[config.mk]
export PLATFORM = ihp-sg13g2
export DESIGN_NAME = fir_decim_sink
export DESIGN_NICKNAME = d
export VERILOG_FILES = /design/src/rtl/fir_decim_sink.sv
export SDC_FILE = /design/constraint.sdc
export NUM_CORES = 1
export LEC_CHECK = 0
export BUFFER_PORTS_ARGS = -buffer_cell sg13g2_buf_2
export CAP_MARGIN = 15
export CORE_ASPECT_RATIO = 0.9
export CORE_MARGIN = 24
export CORE_UTILIZATION = 55
export DETAILED_ROUTE_END_ITERATION = 7
export PLACE_DENSITY_LB_ADDON = 0.15
export SYNTH_ARGS = -nofsm -noshare
export SYNTH_HDL_FRONTEND = slang
export SYNTH_SLANG_ARGS = --single-unit
[constraint.sdc]
create_clock -name clk_i -period 4 [get_ports clk_i]
set_input_delay 0.8 -clock clk_i [delete_from_list [all_inputs] [get_ports clk_i]]
set_output_delay 0.8 -clock clk_i [all_outputs]
set_load 0.02 [all_outputs]
[src/rtl/fir_decim_sink.sv]
// Decimating block averager behind the 9-tap FIR: drops the fill-up transient, averages
// blocks of 2^LOG2_DECIM samples, and queues rounded results. Option: FIR_DECIM_SAT_EN.
module fir_decim_sink #(
  parameter int unsigned IN_W       = 24,
  parameter int unsigned OUT_W      = 16,
  parameter int unsigned LOG2_DECIM = 2,
  parameter int unsigned DROP_LSB   = 4,
  parameter int unsigned HOLDOFF    = 8,
  parameter int unsigned FIFO_DEPTH = 4
) (
  input  logic             clk_i,
  input  logic             rst_ni,
  input  logic             in_valid_i,
  input  logic [IN_W-1:0]  in_data_i,
  output logic [OUT_W-1:0] out_data_o,
  output logic             out_valid_o,
  input  logic             out_ready_i,
  output logic             overflow_o,
  input  logic             clr_ovf_i,
  output logic             holdoff_done_o
);

  localparam int unsigned AccW  = IN_W + LOG2_DECIM + 1;
  localparam int unsigned Shift = LOG2_DECIM + DROP_LSB;
  localparam int unsigned CntW  = (LOG2_DECIM == 0) ? 1 : LOG2_DECIM;
  localparam int unsigned HoldW = (HOLDOFF == 0) ? 1 : $clog2(HOLDOFF + 1);
  localparam int unsigned PtrW  = $clog2(FIFO_DEPTH);
  localparam int unsigned OccW  = $clog2(FIFO_DEPTH + 1);

  localparam logic [CntW-1:0]  LastIdx  = CntW'((1 << LOG2_DECIM) - 1);
  localparam logic [HoldW-1:0] HoldLast = HoldW'(HOLDOFF - 1);
  localparam logic [AccW-1:0]  Round    = (Shift == 0) ? '0 : (AccW'(1) << (Shift - 1));
  localparam logic [OccW-1:0]  OccFull  = OccW'(FIFO_DEPTH);

  typedef enum logic [0:0] {StFill, StAcc} state_e;

  // With no holdoff the block starts averaging straight out of reset.
  localparam state_e StReset  = (HOLDOFF == 0) ? StAcc : StFill;
  localparam logic   HdReset  = (HOLDOFF == 0);

  state_e           state_q, state_d;
  logic [HoldW-1:0] hold_cnt_q, hold_cnt_d;
  logic             hd_q, hd_d;
  logic [CntW-1:0]  samp_cnt_q, samp_cnt_d;
  logic [AccW-1:0]  acc_q, acc_d;
  logic             ovf_q, ovf_d;
  logic [PtrW-1:0]  wr_ptr_q, wr_ptr_d, rd_ptr_q, rd_ptr_d;
  logic [OccW-1:0]  occ_q, occ_d;
  logic [OUT_W-1:0] mem_q [FIFO_DEPTH];

  logic [AccW-1:0]  sum_w, res_w;
  logic [OUT_W-1:0] push_data;
  logic             push, pop, full, push_ok, drop;

  assign sum_w = acc_q + AccW'(in_data_i) + Round;
  assign res_w = sum_w >> Shift;

`ifdef FIR_DECIM_SAT_EN
  assign push_data = ((res_w >> OUT_W) != '0) ? '1 : OUT_W'(res_w);
`else
  assign push_data = OUT_W'(res_w);
`endif

  always_comb begin
    state_d    = state_q;
    hold_cnt_d = hold_cnt_q;
    hd_d       = hd_q;
    samp_cnt_d = samp_cnt_q;
    acc_d      = acc_q;
    push       = 1'b0;
    unique case (state_q)
      StFill: begin
        if (in_valid_i) begin
          hold_cnt_d = hold_cnt_q + HoldW'(1);
          if (hold_cnt_q == HoldLast) begin
            state_d = StAcc;
            hd_d    = 1'b1;
          end
        end
      end
      StAcc: begin
        if (in_valid_i) begin
          if (samp_cnt_q == LastIdx) begin
            acc_d      = '0;
            samp_cnt_d = '0;
            push       = 1'b1;
          end else begin
            acc_d      = acc_q + AccW'(in_data_i);
            samp_cnt_d = samp_cnt_q + CntW'(1);
          end
        end
      end
    endcase
  end

  assign out_valid_o = (occ_q != '0);
  assign pop         = out_valid_o && out_ready_i;
  assign full        = (occ_q == OccFull);
  // A full FIFO still takes a push when the head leaves on the same edge.
  assign push_ok     = push && (!full || pop);
  assign drop        = push && full && !pop;

  always_comb begin
    wr_ptr_d = wr_ptr_q;
    rd_ptr_d = rd_ptr_q;
    occ_d    = occ_q;
    if (push_ok) wr_ptr_d = wr_ptr_q + PtrW'(1);
    if (pop)     rd_ptr_d = rd_ptr_q + PtrW'(1);
    if (push_ok && !pop)      occ_d = occ_q + OccW'(1);
    else if (!push_ok && pop) occ_d = occ_q - OccW'(1);
    ovf_d = ovf_q;
    if (drop)           ovf_d = 1'b1;
    else if (clr_ovf_i) ovf_d = 1'b0;
  end

  always_ff @(posedge clk_i or negedge rst_ni) begin
    if (!rst_ni) begin
      state_q    <= StReset;
      hold_cnt_q <= '0;
      hd_q       <= HdReset;
      samp_cnt_q <= '0;
      acc_q      <= '0;
      ovf_q      <= 1'b0;
      wr_ptr_q   <= '0;
      rd_ptr_q   <= '0;
      occ_q      <= '0;
    end else begin
      state_q    <= state_d;
      hold_cnt_q <= hold_cnt_d;
      hd_q       <= hd_d;
      samp_cnt_q <= samp_cnt_d;
      acc_q      <= acc_d;
      ovf_q      <= ovf_d;
      wr_ptr_q   <= wr_ptr_d;
      rd_ptr_q   <= rd_ptr_d;
      occ_q      <= occ_d;
    end
  end

  always_ff @(posedge clk_i or negedge rst_ni) begin
    if (!rst_ni) begin
      for (int i = 0; i < FIFO_DEPTH; i++) mem_q[i] <= '0;
    end else if (push_ok) begin
      mem_q[wr_ptr_q] <= push_data;
    end
  end

  assign out_data_o     = mem_q[rd_ptr_q];
  assign overflow_o     = ovf_q;
  assign holdoff_done_o = hd_q;

endmodule

==> flow_metrics.py, run 1 <==
metrics = {
    "status": {
        "status": "finished, violations left",
        "violations": "max-fanout violations",
    },
    "pwr": {
        "p_per_area_nw_per_um2": 386.7,
        "combPwrFrac_pct": 36.5,
        "peakVddDrop_v": 0.006798,
        "seq_power_share_pct": 44.9,
        "p_int_mw": 3.342,
        "clock_power_share_pct": 18.7,
        "leakage_nw": 543.6,
        "switching_share_pct": 31.30,
        "p_switching_mw": 1.523,
    },
    "cts": {
        "cts_resized": 0,
        "htreeDepth": 4,
        "insertion_delay_ps": 300,
        "cts_buffer_depth": 2,
        "cts_hold_buf": 0,
        "cts-buffers-inserted": 17,
        "cts_tree": "built",
        "postCtsSetupBuffers": 0,
        "clkTransAtPathRegs_ps": 30,
        "clockRootBuffer": "buf_8",
        "clock_sinks": 102,
    },
    "sta": {
        "hold_violations": 0,
        "max-slew-margin-rel_pct": 79.61,
        "worstMarginPinSlew_ps": 511.2,
        "fmax_mhz": 291.0,
        "tns_ps": 0,
        "clock_skew_ps": 11.08,
        "rsz0062_at_grt": "no",
        "layout_worst_path_cycle_share_pct": 85.91,
        "setup_viol": 0,
        "drv_fanout": 1,
        "period_minus_slack_ps": 3436,
        "drv_slew": 0,
    },
    "routing": {
        "ant_nets": 0,
        "routed_wl_mm": 19.55,
        "wl_metal2_mm": 10.06,
        "wl_metal4_um": 346,
        "post-route-drc-count": 0,
        "vias": 5222,
        "dr.pass1.iters": 4,
        "via_per_inst": 6.495,
        "dr_wl_metal3_mm": 9.146,
        "wl_per_cell_um": 24.31,
        "drt_iter0_drc": 300,
    },
    "setup_path": {
        "r2r-start": "acc_q[1]",
        "crit_fanout": 7,
        "path_class": "primary input to flop",
        "cp-end-kind": "flop",
        "start_kind": "primary input",
        "regToRegSetupSlack_ps": 930,
        "r2r_end": "mem_q[15]",
        "arrival_ps": 3600,
        "required_ps": 4160,
        "ff2ff_path_depth": 13,
    },
    "global_route": {
        "antenna_found_initial": 0,
        "grt_pass1_wl_mm": 31.87,
        "track_usage_pct": 7.199,
        "grt_max_degree": 17,
        "grt_pass1_vias": 5367,
        "gr-total-overflow": 0,
    },
    "logic_synthesis": {
        "synth.area.top_cells": "dfrbpq_1, o21ai_1, nand2_1, xnor2_1, mux4_1",
        "synth_nets": 765,
        "yosysSeqAreaShare_pct": 43.65,
        "synthCells": 736,
        "ys_ff_latch": 102,
        "synth_top_cell_area_share_pct": 43.65,
        "synth_area_um2": 11450,
        "synth_warnings": 1,
        "synth_top_area_cell": "dfrbpq_1",
        "ys_types": 35,
        "avgSynthCellArea_um2": 15.56,
    },
    "floorplanning": {
        "die-area_um2": 36990,
        "die_y_um": 184.9,
        "dieWidth_um": 200.1,
        "rows": 35,
        "start_util_pct": 57.05,
        "ios": 48,
        "core_region_area_um2": 20070,
        "n_tap_cell": 0,
    },
    "cells_and_area": {
        "drive_above_1_share_pct": 8.706,
        "n_antenna_cell": 0,
        "fill_cells": 1017,
        "area_growth_syn_to_layout_pct": 9.905,
        "final_cells": 804,
        "fin_nets": 825,
    },
    "job": {
        "cap_violations": 0,
    },
    "placement": {
        "portBuffers": 45,
        "routabilityCongestion": 0.4749,
        "dp_hpwl_mm": 15.45,
        "dp_cells": 777,
    },
    "hold_path": {
        "whs_path_depth": 1,
        "worstHoldStart": "hold_cnt_q[3]",
        "hold_class": "flop to flop",
        "hold_end": "hold_cnt_q[3]",
    },
}
[layout by cell type (no fill, tap or decap), types with 19 or more instances in the layout]
| master | count |
|---|---|
| nor2_1 | 49 |
| buf_2 | 46 |
| a21oi_1 | 29 |
| nand3_1 | 20 |
| xor2_1 | 19 |
| buf_1 | 51 |
| inv_1 | 36 |
| o21ai_1 | 117 |
| xnor2_1 | 45 |
| nand2_1 | 113 |
| nor3_1 | 21 |
| dfrbpq_1 | 102 |
[per-stage QoR]
step / setup slack (ps) / instance area [µm²] / utilization (%) / hold slack (ps) / total power [mW]
after floorplan: 879.8 / 11450 / - / 260.3 / 3.525
after global placement: 319.2 / 11780 / 58.70 / 270.0 / 3.913
after detailed placement: 260.9 / 11780 / 58.70 / 275.4 / 3.980
after CTS: 568.8 / 12580 / 62.70 / 283.4 / 4.894
after global routing: 291.0 / 12580 / 62.70 / 298.3 / 5.158
final: 563.6 / 12580 / 62.70 / 278.2 / 4.866
[cells by family (layout without fill, tap and decap cells)]
group | after synthesis | after routing | share of synthesized area [%]
AOI/OAI and AO/OA | 181 | 181 | 15.34
and+or+nand+nor | 287 | 287 | 21.71
buffers and inverters | 82 | 150 | 5.230
muxes | 20 | 20 | 5.959
xor gates and xnor gates | 64 | 64 | 8.114
DFF | 102 | 102 | 43.65
[area by class of cell]
type | count | area [µm²] | share of cell area [%]
inverters | 26 | 141.5 | 1.125
clock inverters | 10 | 54.43 | 0.4326
multi-input cells | 552 | 5853 | 46.52
clock buffers | 17 | 749.3 | 5.955
repair buffers | 97 | 787.5 | 6.258
flip-flops and latches | 102 | 4997 | 39.71
[state kept, by name (all words and copies together), names as in the netlist]
signal and count:
hold_cnt_q 4, samp_cnt_q 2, acc_q 22, occ_q 3, holdoff_done_o 1, wr_ptr_q 2
state_q 1, mem_q 64, overflow_o 1, rd_ptr_q 2
[power groups by stage]
stage               clock network [mW]  registers [mW]  logic [mW]
global route                     0.957            2.23        1.97
CTS                              0.920            2.19        1.79
detailed placement                   0            2.20        1.78
floorplan                            0            2.09        1.43
global placement                     0            2.18        1.73
finish                           0.908            2.18        1.77
[layer usage]
metal	share of wire, %	global-route usage (%)
Metal5	0	0
Metal4	1.8	0.02408
Metal3	47	12.10
Metal2	51	17.20
[synth_stat cells]
master and number:
and3_1 8, nor2b_1 6, or3_1 5, buf_1 50
and4_1 1, mux4_1 16, a22oi_1 14, nor3_2 2
dfrbpq_1 102, buf_2 2, nand2_1 113, xnor2_1 45
nand3b_1 7, nand4_1 6, inv_1 26, a21o_1 14
or2_1 9, a221oi_1 6, mux2_1 4, nand2b_1 14
a21oi_1 29, xor2_1 19, or3_2 2, buf_8 2
nor2_1 49, or4_1 6, nor4_2 1, nor4_1 8
o21ai_1 117, nand2_2 1, buf_4 2, nand3_1 20
and2_1 8, a21oi_2 1, nor3_1 21
[worst max path at each step]
stage	from	endpoint
finish	in_data_i[1]	mem_q[15]
global route	in_data_i[0]	mem_q[15]
CTS	in_data_i[1]	mem_q[62]
detailed placement	in_data_i[1]	mem_q[62]
global placement	in_data_i[1]	mem_q[29]
floorplan	in_data_i[5]	mem_q[30]
[critical path, stage by stage]
cell	delay (ps)
buf_2	70
a22oi_1	110
or4_1	190
nand3_1	170
a221oi_1	490
or3_2	250
nand4_1	220
a22oi_1	290
o21ai_1	120
nand3_1	170
a21oi_1	70
nor4_1	290
xnor2_1	220
o21ai_1	120
Note: power is estimated with default switching activity, not from simulation.
==> inputs of run 2 (changes only) <==
--- a/config.mk
+++ b/config.mk
@@ -9,7 +9,7 @@
 export CAP_MARGIN = 15
 export CORE_ASPECT_RATIO = 0.9
 export CORE_MARGIN = 24
-export CORE_UTILIZATION = 55
+export CORE_UTILIZATION = 61
 export DETAILED_ROUTE_END_ITERATION = 7
 export PLACE_DENSITY_LB_ADDON = 0.15
 export SYNTH_ARGS = -nofsm -noshare
==> run 2 against run 1 <==
The run still ends with max-fanout violations unresolved. Wire length grew 4.6%. First-iteration DRC count fell by 9.3%. Global-route usage grew 0.85 points. Total power is 0.79% higher. Die area decreased by 7.4%. Sequential share of layout area about the same. Sequential cell count is the same. Worst hold slack better by 4.0 ps. Clock-buffer cell count is the same. Clock skew fell by 4.3 ps. Worst setup slack got worse by 190 ps. Fmax decreased by 5.2%. Largest power group unchanged. Highest routed layer unchanged.
==> flow_metrics.py, run 2 (synthesis results as in run 1) <==
metrics = {
    "sta": {
        "setup_viol": 0,
        "period_minus_slack_ps": 3624,
        "rsz0062_at_grt": "no",
        "hold_violations": 0,
        "drv_fanout": 1,
        "max-slew-margin-rel_pct": 77.63,
        "final.setup.worst_slack_ps": 376.0,
        "worstMarginPinSlew_ps": 560.8,
        "drv_slew": 0,
        "tns_ps": 0,
        "layout_worst_path_cycle_share_pct": 90.60,
        "clock_skew_ps": 6.775,
        "fmax_mhz": 275.9,
    },
    "cts": {
        "cts_hold_buf": 0,
        "clock_sinks": 102,
        "clkTransAtPathRegs_ps": 30,
        "insertion_delay_ps": 300,
        "cts_tree": "built",
        "clockRootBuffer": "buf_8",
        "cts_resized": 0,
        "cts-buffers-inserted": 17,
        "htreeDepth": 4,
        "postCtsSetupBuffers": 0,
        "cts_buffer_depth": 2,
    },
    "routing": {
        "post-route-drc-count": 0,
        "wl_per_cell_um": 25.49,
        "vias": 5359,
        "ant_nets": 0,
        "drt_iter0_drc": 272,
        "routed_wl_mm": 20.44,
        "dr.pass1.iters": 4,
        "via_per_inst": 6.682,
    },
    "hold_path": {
        "hold_end": "mem_q[46]",
        "worstHoldStart": "mem_q[46]",
        "whs_path_depth": 2,
        "hold_class": "flop to flop",
    },
    "setup_path": {
        "cp-end-kind": "flop",
        "r2r_end": "mem_q[31]",
        "ff2ff_path_depth": 13,
        "start_kind": "primary input",
        "crit_fanout": 7,
        "r2r-start": "acc_q[2]",
        "startpoint": "in_data_i[1]",
        "required_ps": 4150,
        "regToRegSetupSlack_ps": 740,
        "path_class": "primary input to flop",
        "arrival_ps": 3780,
    },
    "global_route": {
        "gr-usage-metal4_pct": 0.09219,
        "track_usage_pct": 8.049,
        "gr-total-overflow": 0,
        "busiest_layer": "Metal2",
        "grt_max_degree": 17,
        "grt_pass1_vias": 5379,
        "grt_pass1_wl_mm": 32.80,
        "antenna_found_initial": 0,
        "use_metal3_pct": 13.00,
        "use_metal2_pct": 19.85,
    },
    "job": {
        "cap_violations": 0,
    },
    "pwr": {
        "p_per_area_nw_per_um2": 390.2,
        "leakage_nw": 416.4,
        "peakVddDrop_v": 0.005093,
    },
    "cells_and_area": {
        "n_antenna_cell": 0,
        "area_growth_syn_to_layout_pct": 9.778,
        "top_register": "mem_q",
        "fin_nets": 823,
        "reg.largest.list": "mem_q: 64 flops, acc_q: 22 flops, hold_cnt_q: 4 flops",
        "largest_register_ffs": 64,
        "drive_above_1_share_pct": 8.728,
        "final_cell_mix": "o21ai_1, nand2_1, dfrbpq_1, nor2_1, buf_1",
        "layout_commonest_cell": "o21ai_1",
    },
    "floorplanning": {
        "core_region_area_um2": 17960,
        "rows": 33,
        "die-area_um2": 34240,
        "n_tap_cell": 0,
        "die_y_um": 178.0,
        "ios": 48,
        "dieWidth_um": 192.4,
        "start_util_pct": 63.74,
    },
    "status": {
        "violations": "max-fanout violations",
        "status": "finished, violations left",
    },
    "placement": {
        "routabilityCongestion": 0.5050,
        "dp_hpwl_mm": 15.54,
        "portBuffers": 45,
        "post-place-ws_ps": 166.9,
    },
}
[run 2: cell type report]
class	instances	area (µm²)
clock inverters	10	54.43
flip-flops and latches	102	4997
repair buffers	95	772.9
clock buffers	17	749.3
inverters	26	141.5
multi-input cells	552	5853
fillers	839	5394
[run 2: report_power, final]
part / total (mW) / switching (mW) / internal (mW)
sequential: 2.19 / 0.213 / 1.98
clock: 0.908 / 0.301 / 0.606
combinational: 1.81 / 1.05 / 0.759
[run 2: per-layer routing]
metal / part of all wire [%] / wire length (µm) / up-vias
Metal2: 52 / 10630 / 2478
Metal3: 45 / 9232 / 122
Metal1: - / - / 2759
Metal5: 0 / 0 / -
Metal4: 2.8 / 576 / 0
[run 2: how the worst max path moves through the flow]
stage                end  slack [ps]  cells after the start
2_1_floorplan  mem_q[30]         880                     17
3_3_place_gp   mem_q[46]         300                     15
3_5_place_dp   mem_q[31]         170                     14
4_1_cts        mem_q[31]         460                     14
5_1_grt        mem_q[31]         140                     14
6_report       mem_q[31]         380                     14
[run 2: metrics by stage]
stage	area [µm²]	hold WS, ps	util [%]	total power, mW	cells
floorplan	11450	260.3	-	3.525	736
detailed placement	11760	276.6	65.49	3.989	775
global route	12570	296.2	69.97	5.176	802
global placement	11760	270.7	65.49	3.901	775
finish	12570	282.2	69.97	4.904	802
CTS	12570	285.0	69.97	4.915	802
[run 2: worst max-delay path, stage by stage]
cell,delay [ps]
buf_2,70
a22oi_1,100
or4_1,190
nand3_1,180
a221oi_1,530
or3_2,260
nand4_1,230
a22oi_1,300
o21ai_1,120
nand3_1,170
a21oi_1,70
nor4_1,290
xnor2_1,280
o21ai_1,160
==> inputs of run 3 (changes only) <==
--- a/config.mk
+++ b/config.mk
@@ -9,7 +9,7 @@
 export CAP_MARGIN = 15
 export CORE_ASPECT_RATIO = 0.9
 export CORE_MARGIN = 24
-export CORE_UTILIZATION = 61
+export CORE_UTILIZATION = 55
 export DETAILED_ROUTE_END_ITERATION = 7
 export PLACE_DENSITY_LB_ADDON = 0.15
 export SYNTH_ARGS = -nofsm -noshare
==> constraint.sdc (replaced) <==
create_clock -name clk_i -period 3.2 [get_ports clk_i]
set_input_delay 0.64 -clock clk_i [delete_from_list [all_inputs] [get_ports clk_i]]
set_output_delay 0.64 -clock clk_i [all_outputs]
set_load 0.02 [all_outputs]
==> run 3 against run 2 <==
Sequential cell count unchanged. Non-clock buffer count rose by 26. The run still ends with max-fanout violations unresolved. Worst setup slack lost 100 ps. Global-route usage is 0.43 points lower. Combinational power is 27% higher. Clock skew shrank 1.5 ps. Clock power is 24% higher. Final area rose by 1.5%. Critical path type unchanged.
==> flow_metrics.py, run 3 (synthesis results as in run 1) <==
metrics = {
    "setup_path": {
        "r2r-start": "acc_q[5]",
        "arrival_ps": 3090,
        "crit_end": "mem_q[30]",
        "path_class": "primary input to flop",
        "ff2ff_path_depth": 16,
        "slowest_delay_ps": 290,
        "cp-end-kind": "flop",
        "cp_common_cell": "a22oi_1",
        "crit_chain": "buf_2 -> a22oi_1 -> or4_1 -> nand3_1 -> buf_2 -> buf_1 -> a221oi_1 -> or4_1 -> nor4_1 -> nand3b_1 -> a22oi_1 -> nand4_1 -> nor4_2 -> a22oi_1 -> nand3b_1 -> xnor2_1 -> o21ai_1",
        "r2r_end": "mem_q[30]",
        "cpMaxStageDelayCell": "or4_1",
        "crit_fanout": 4,
        "required_ps": 3360,
        "regToRegSetupSlack_ps": 460,
        "startpoint": "in_data_i[1]",
        "start_kind": "primary input",
    },
    "job": {
        "cap_violations": 0,
    },
    "placement": {
        "routabilityCongestion": 0.4750,
        "portBuffers": 45,
        "post-place-ws_ps": -93.34,
        "dp_hpwl_mm": 16.12,
    },
    "floorplanning": {
        "core_region_area_um2": 20070,
        "n_tap_cell": 0,
        "start_util_pct": 57.05,
        "ios": 48,
        "die_y_um": 184.9,
        "die-area_um2": 36990,
        "dieWidth_um": 200.1,
        "rows": 35,
    },
    "sta": {
        "setup_viol": 0,
        "drv_slew": 0,
        "layout_worst_path_cycle_share_pct": 91.45,
        "period_minus_slack_ps": 2926,
        "fmax_mhz": 341.7,
        "drv_fanout": 1,
        "worstMarginPinSlew_ps": 393.8,
        "clock_skew_ps": 5.252,
        "hold_ws_ps": 279.4,
        "max-slew-margin-rel_pct": 84.30,
        "rsz0062_at_grt": "no",
        "hold_violations": 0,
        "final.setup.worst_slack_ps": 273.7,
    },
    "routing": {
        "routed_wl_mm": 20.67,
        "wl_per_cell_um": 24.97,
        "post-route-drc-count": 0,
        "via_per_inst": 6.528,
        "vias": 5405,
        "ant_nets": 0,
        "dr.pass1.iters": 4,
        "drt_iter0_drc": 278,
    },
    "cts": {
        "cts-buffers-inserted": 17,
        "cts_buffer_depth": 2,
        "cts_tree": "built",
        "clock_sinks": 102,
        "htreeDepth": 4,
        "clkTransAtPathRegs_ps": 30,
        "insertion_delay_ps": 300,
        "clockRootBuffer": "buf_8",
        "cts_hold_buf": 0,
    },
    "cells_and_area": {
        "fill_cells": 1028,
        "reg.largest.list": "mem_q: 64 flops, acc_q: 22 flops, hold_cnt_q: 4 flops",
        "largest_register_ffs": 64,
        "fin_nets": 849,
        "top_register": "mem_q",
        "drive_above_1_share_pct": 8.696,
        "layout_commonest_cell": "o21ai_1",
        "final_util_pct": 63.59,
        "n_antenna_cell": 0,
        "area_growth_syn_to_layout_pct": 11.46,
        "final_cell_mix": "o21ai_1, nand2_1, dfrbpq_1, buf_1, nor2_1",
    },
    "pwr": {
        "leakage_nw": 531.7,
        "p_per_area_nw_per_um2": 484.4,
        "peakVddDrop_v": 0.006642,
    },
    "global_route": {
        "track_usage_pct": 7.621,
        "gr-total-overflow": 0,
        "grt_max_degree": 17,
        "antenna_found_initial": 0,
        "grt_pass1_vias": 5474,
        "grt_pass1_wl_mm": 33.66,
    },
    "status": {
        "status": "finished, violations left",
        "violations": "max-fanout violations",
    },
    "hold_path": {
        "hold_class": "flop to flop",
    },
}
==> run 3: layout make-up <==
cell class / instances / area [µm²] / share of cell area, %
clock buffers: 17 / 749.3 / 5.872
flip-flops and latches: 102 / 4997 / 39.16
inverters: 26 / 141.5 / 1.109
multi-input cells: 552 / 5853 / 45.87
repair buffers: 121 / 965.3 / 7.564
clock inverters: 10 / 54.43 / 0.4266
==> run 3: routing by layer <==
metal | share of wire (%) | wire length [µm] | up-vias | GRT usage [%]
Metal1 | - | - | 2814 | -
Metal2 | 52 | 10730 | 2481 | 18.51
Metal3 | 46 | 9409 | 110 | 12.55
Metal4 | 2.6 | 531 | 0 | 0.06021
Metal5 | 0 | 0 | - | 0
==> run 3: where the power goes <==
| group | switching [mW] | total (mW) | internal [mW] |
|---|---|---|---|
| combinational | 1.31 | 2.30 | 0.995 |
| clock | 0.374 | 1.13 | 0.757 |
| sequential | 0.277 | 2.75 | 2.47 |
| total | 1.96 | 6.18 | 4.22 |
==> run 3: repair_timing <==
| item | 4_1_cts | 5_1_grt |
|---|---|---|
| endpoints found under the setup margin | 0 | 12 |
| setup buffers | 0 | 5 |
| resized for setup | 0 | 1 |
==> run 3: how the worst min path moves through the flow <==
stage	startpoint	end	slack [ps]	cells after the start
CTS	holdoff_done_o	holdoff_done_o	280	1
floorplan	hold_cnt_q[3]	hold_cnt_q[3]	260	1
finish	holdoff_done_o	holdoff_done_o	280	1
detailed placement	holdoff_done_o	holdoff_done_o	280	1
global route	hold_cnt_q[3]	hold_cnt_q[3]	300	1
global placement	hold_cnt_q[3]	hold_cnt_q[3]	270	1
==> run 3: critical path: cells and delay by family <==
kind | cells | cell delay, ps
AO/OA/AOI/OAI | 5 | 490
AND/OR/NAND/NOR | 8 | 1540
buffers and inverters | 3 | 230
XOR/XNOR | 1 | 170
==> run 3: stage by stage <==
step	cells	setup TNS [ps]	area [µm²]	total power, mW
after global routing	828	0	12760	6.545
after detailed placement	796	-634.8	11920	5.043
final	828	0	12760	6.181
after CTS	823	0	12720	6.184
after floorplan	736	0	11450	4.406
after global placement	796	-0.5183	11920	4.939
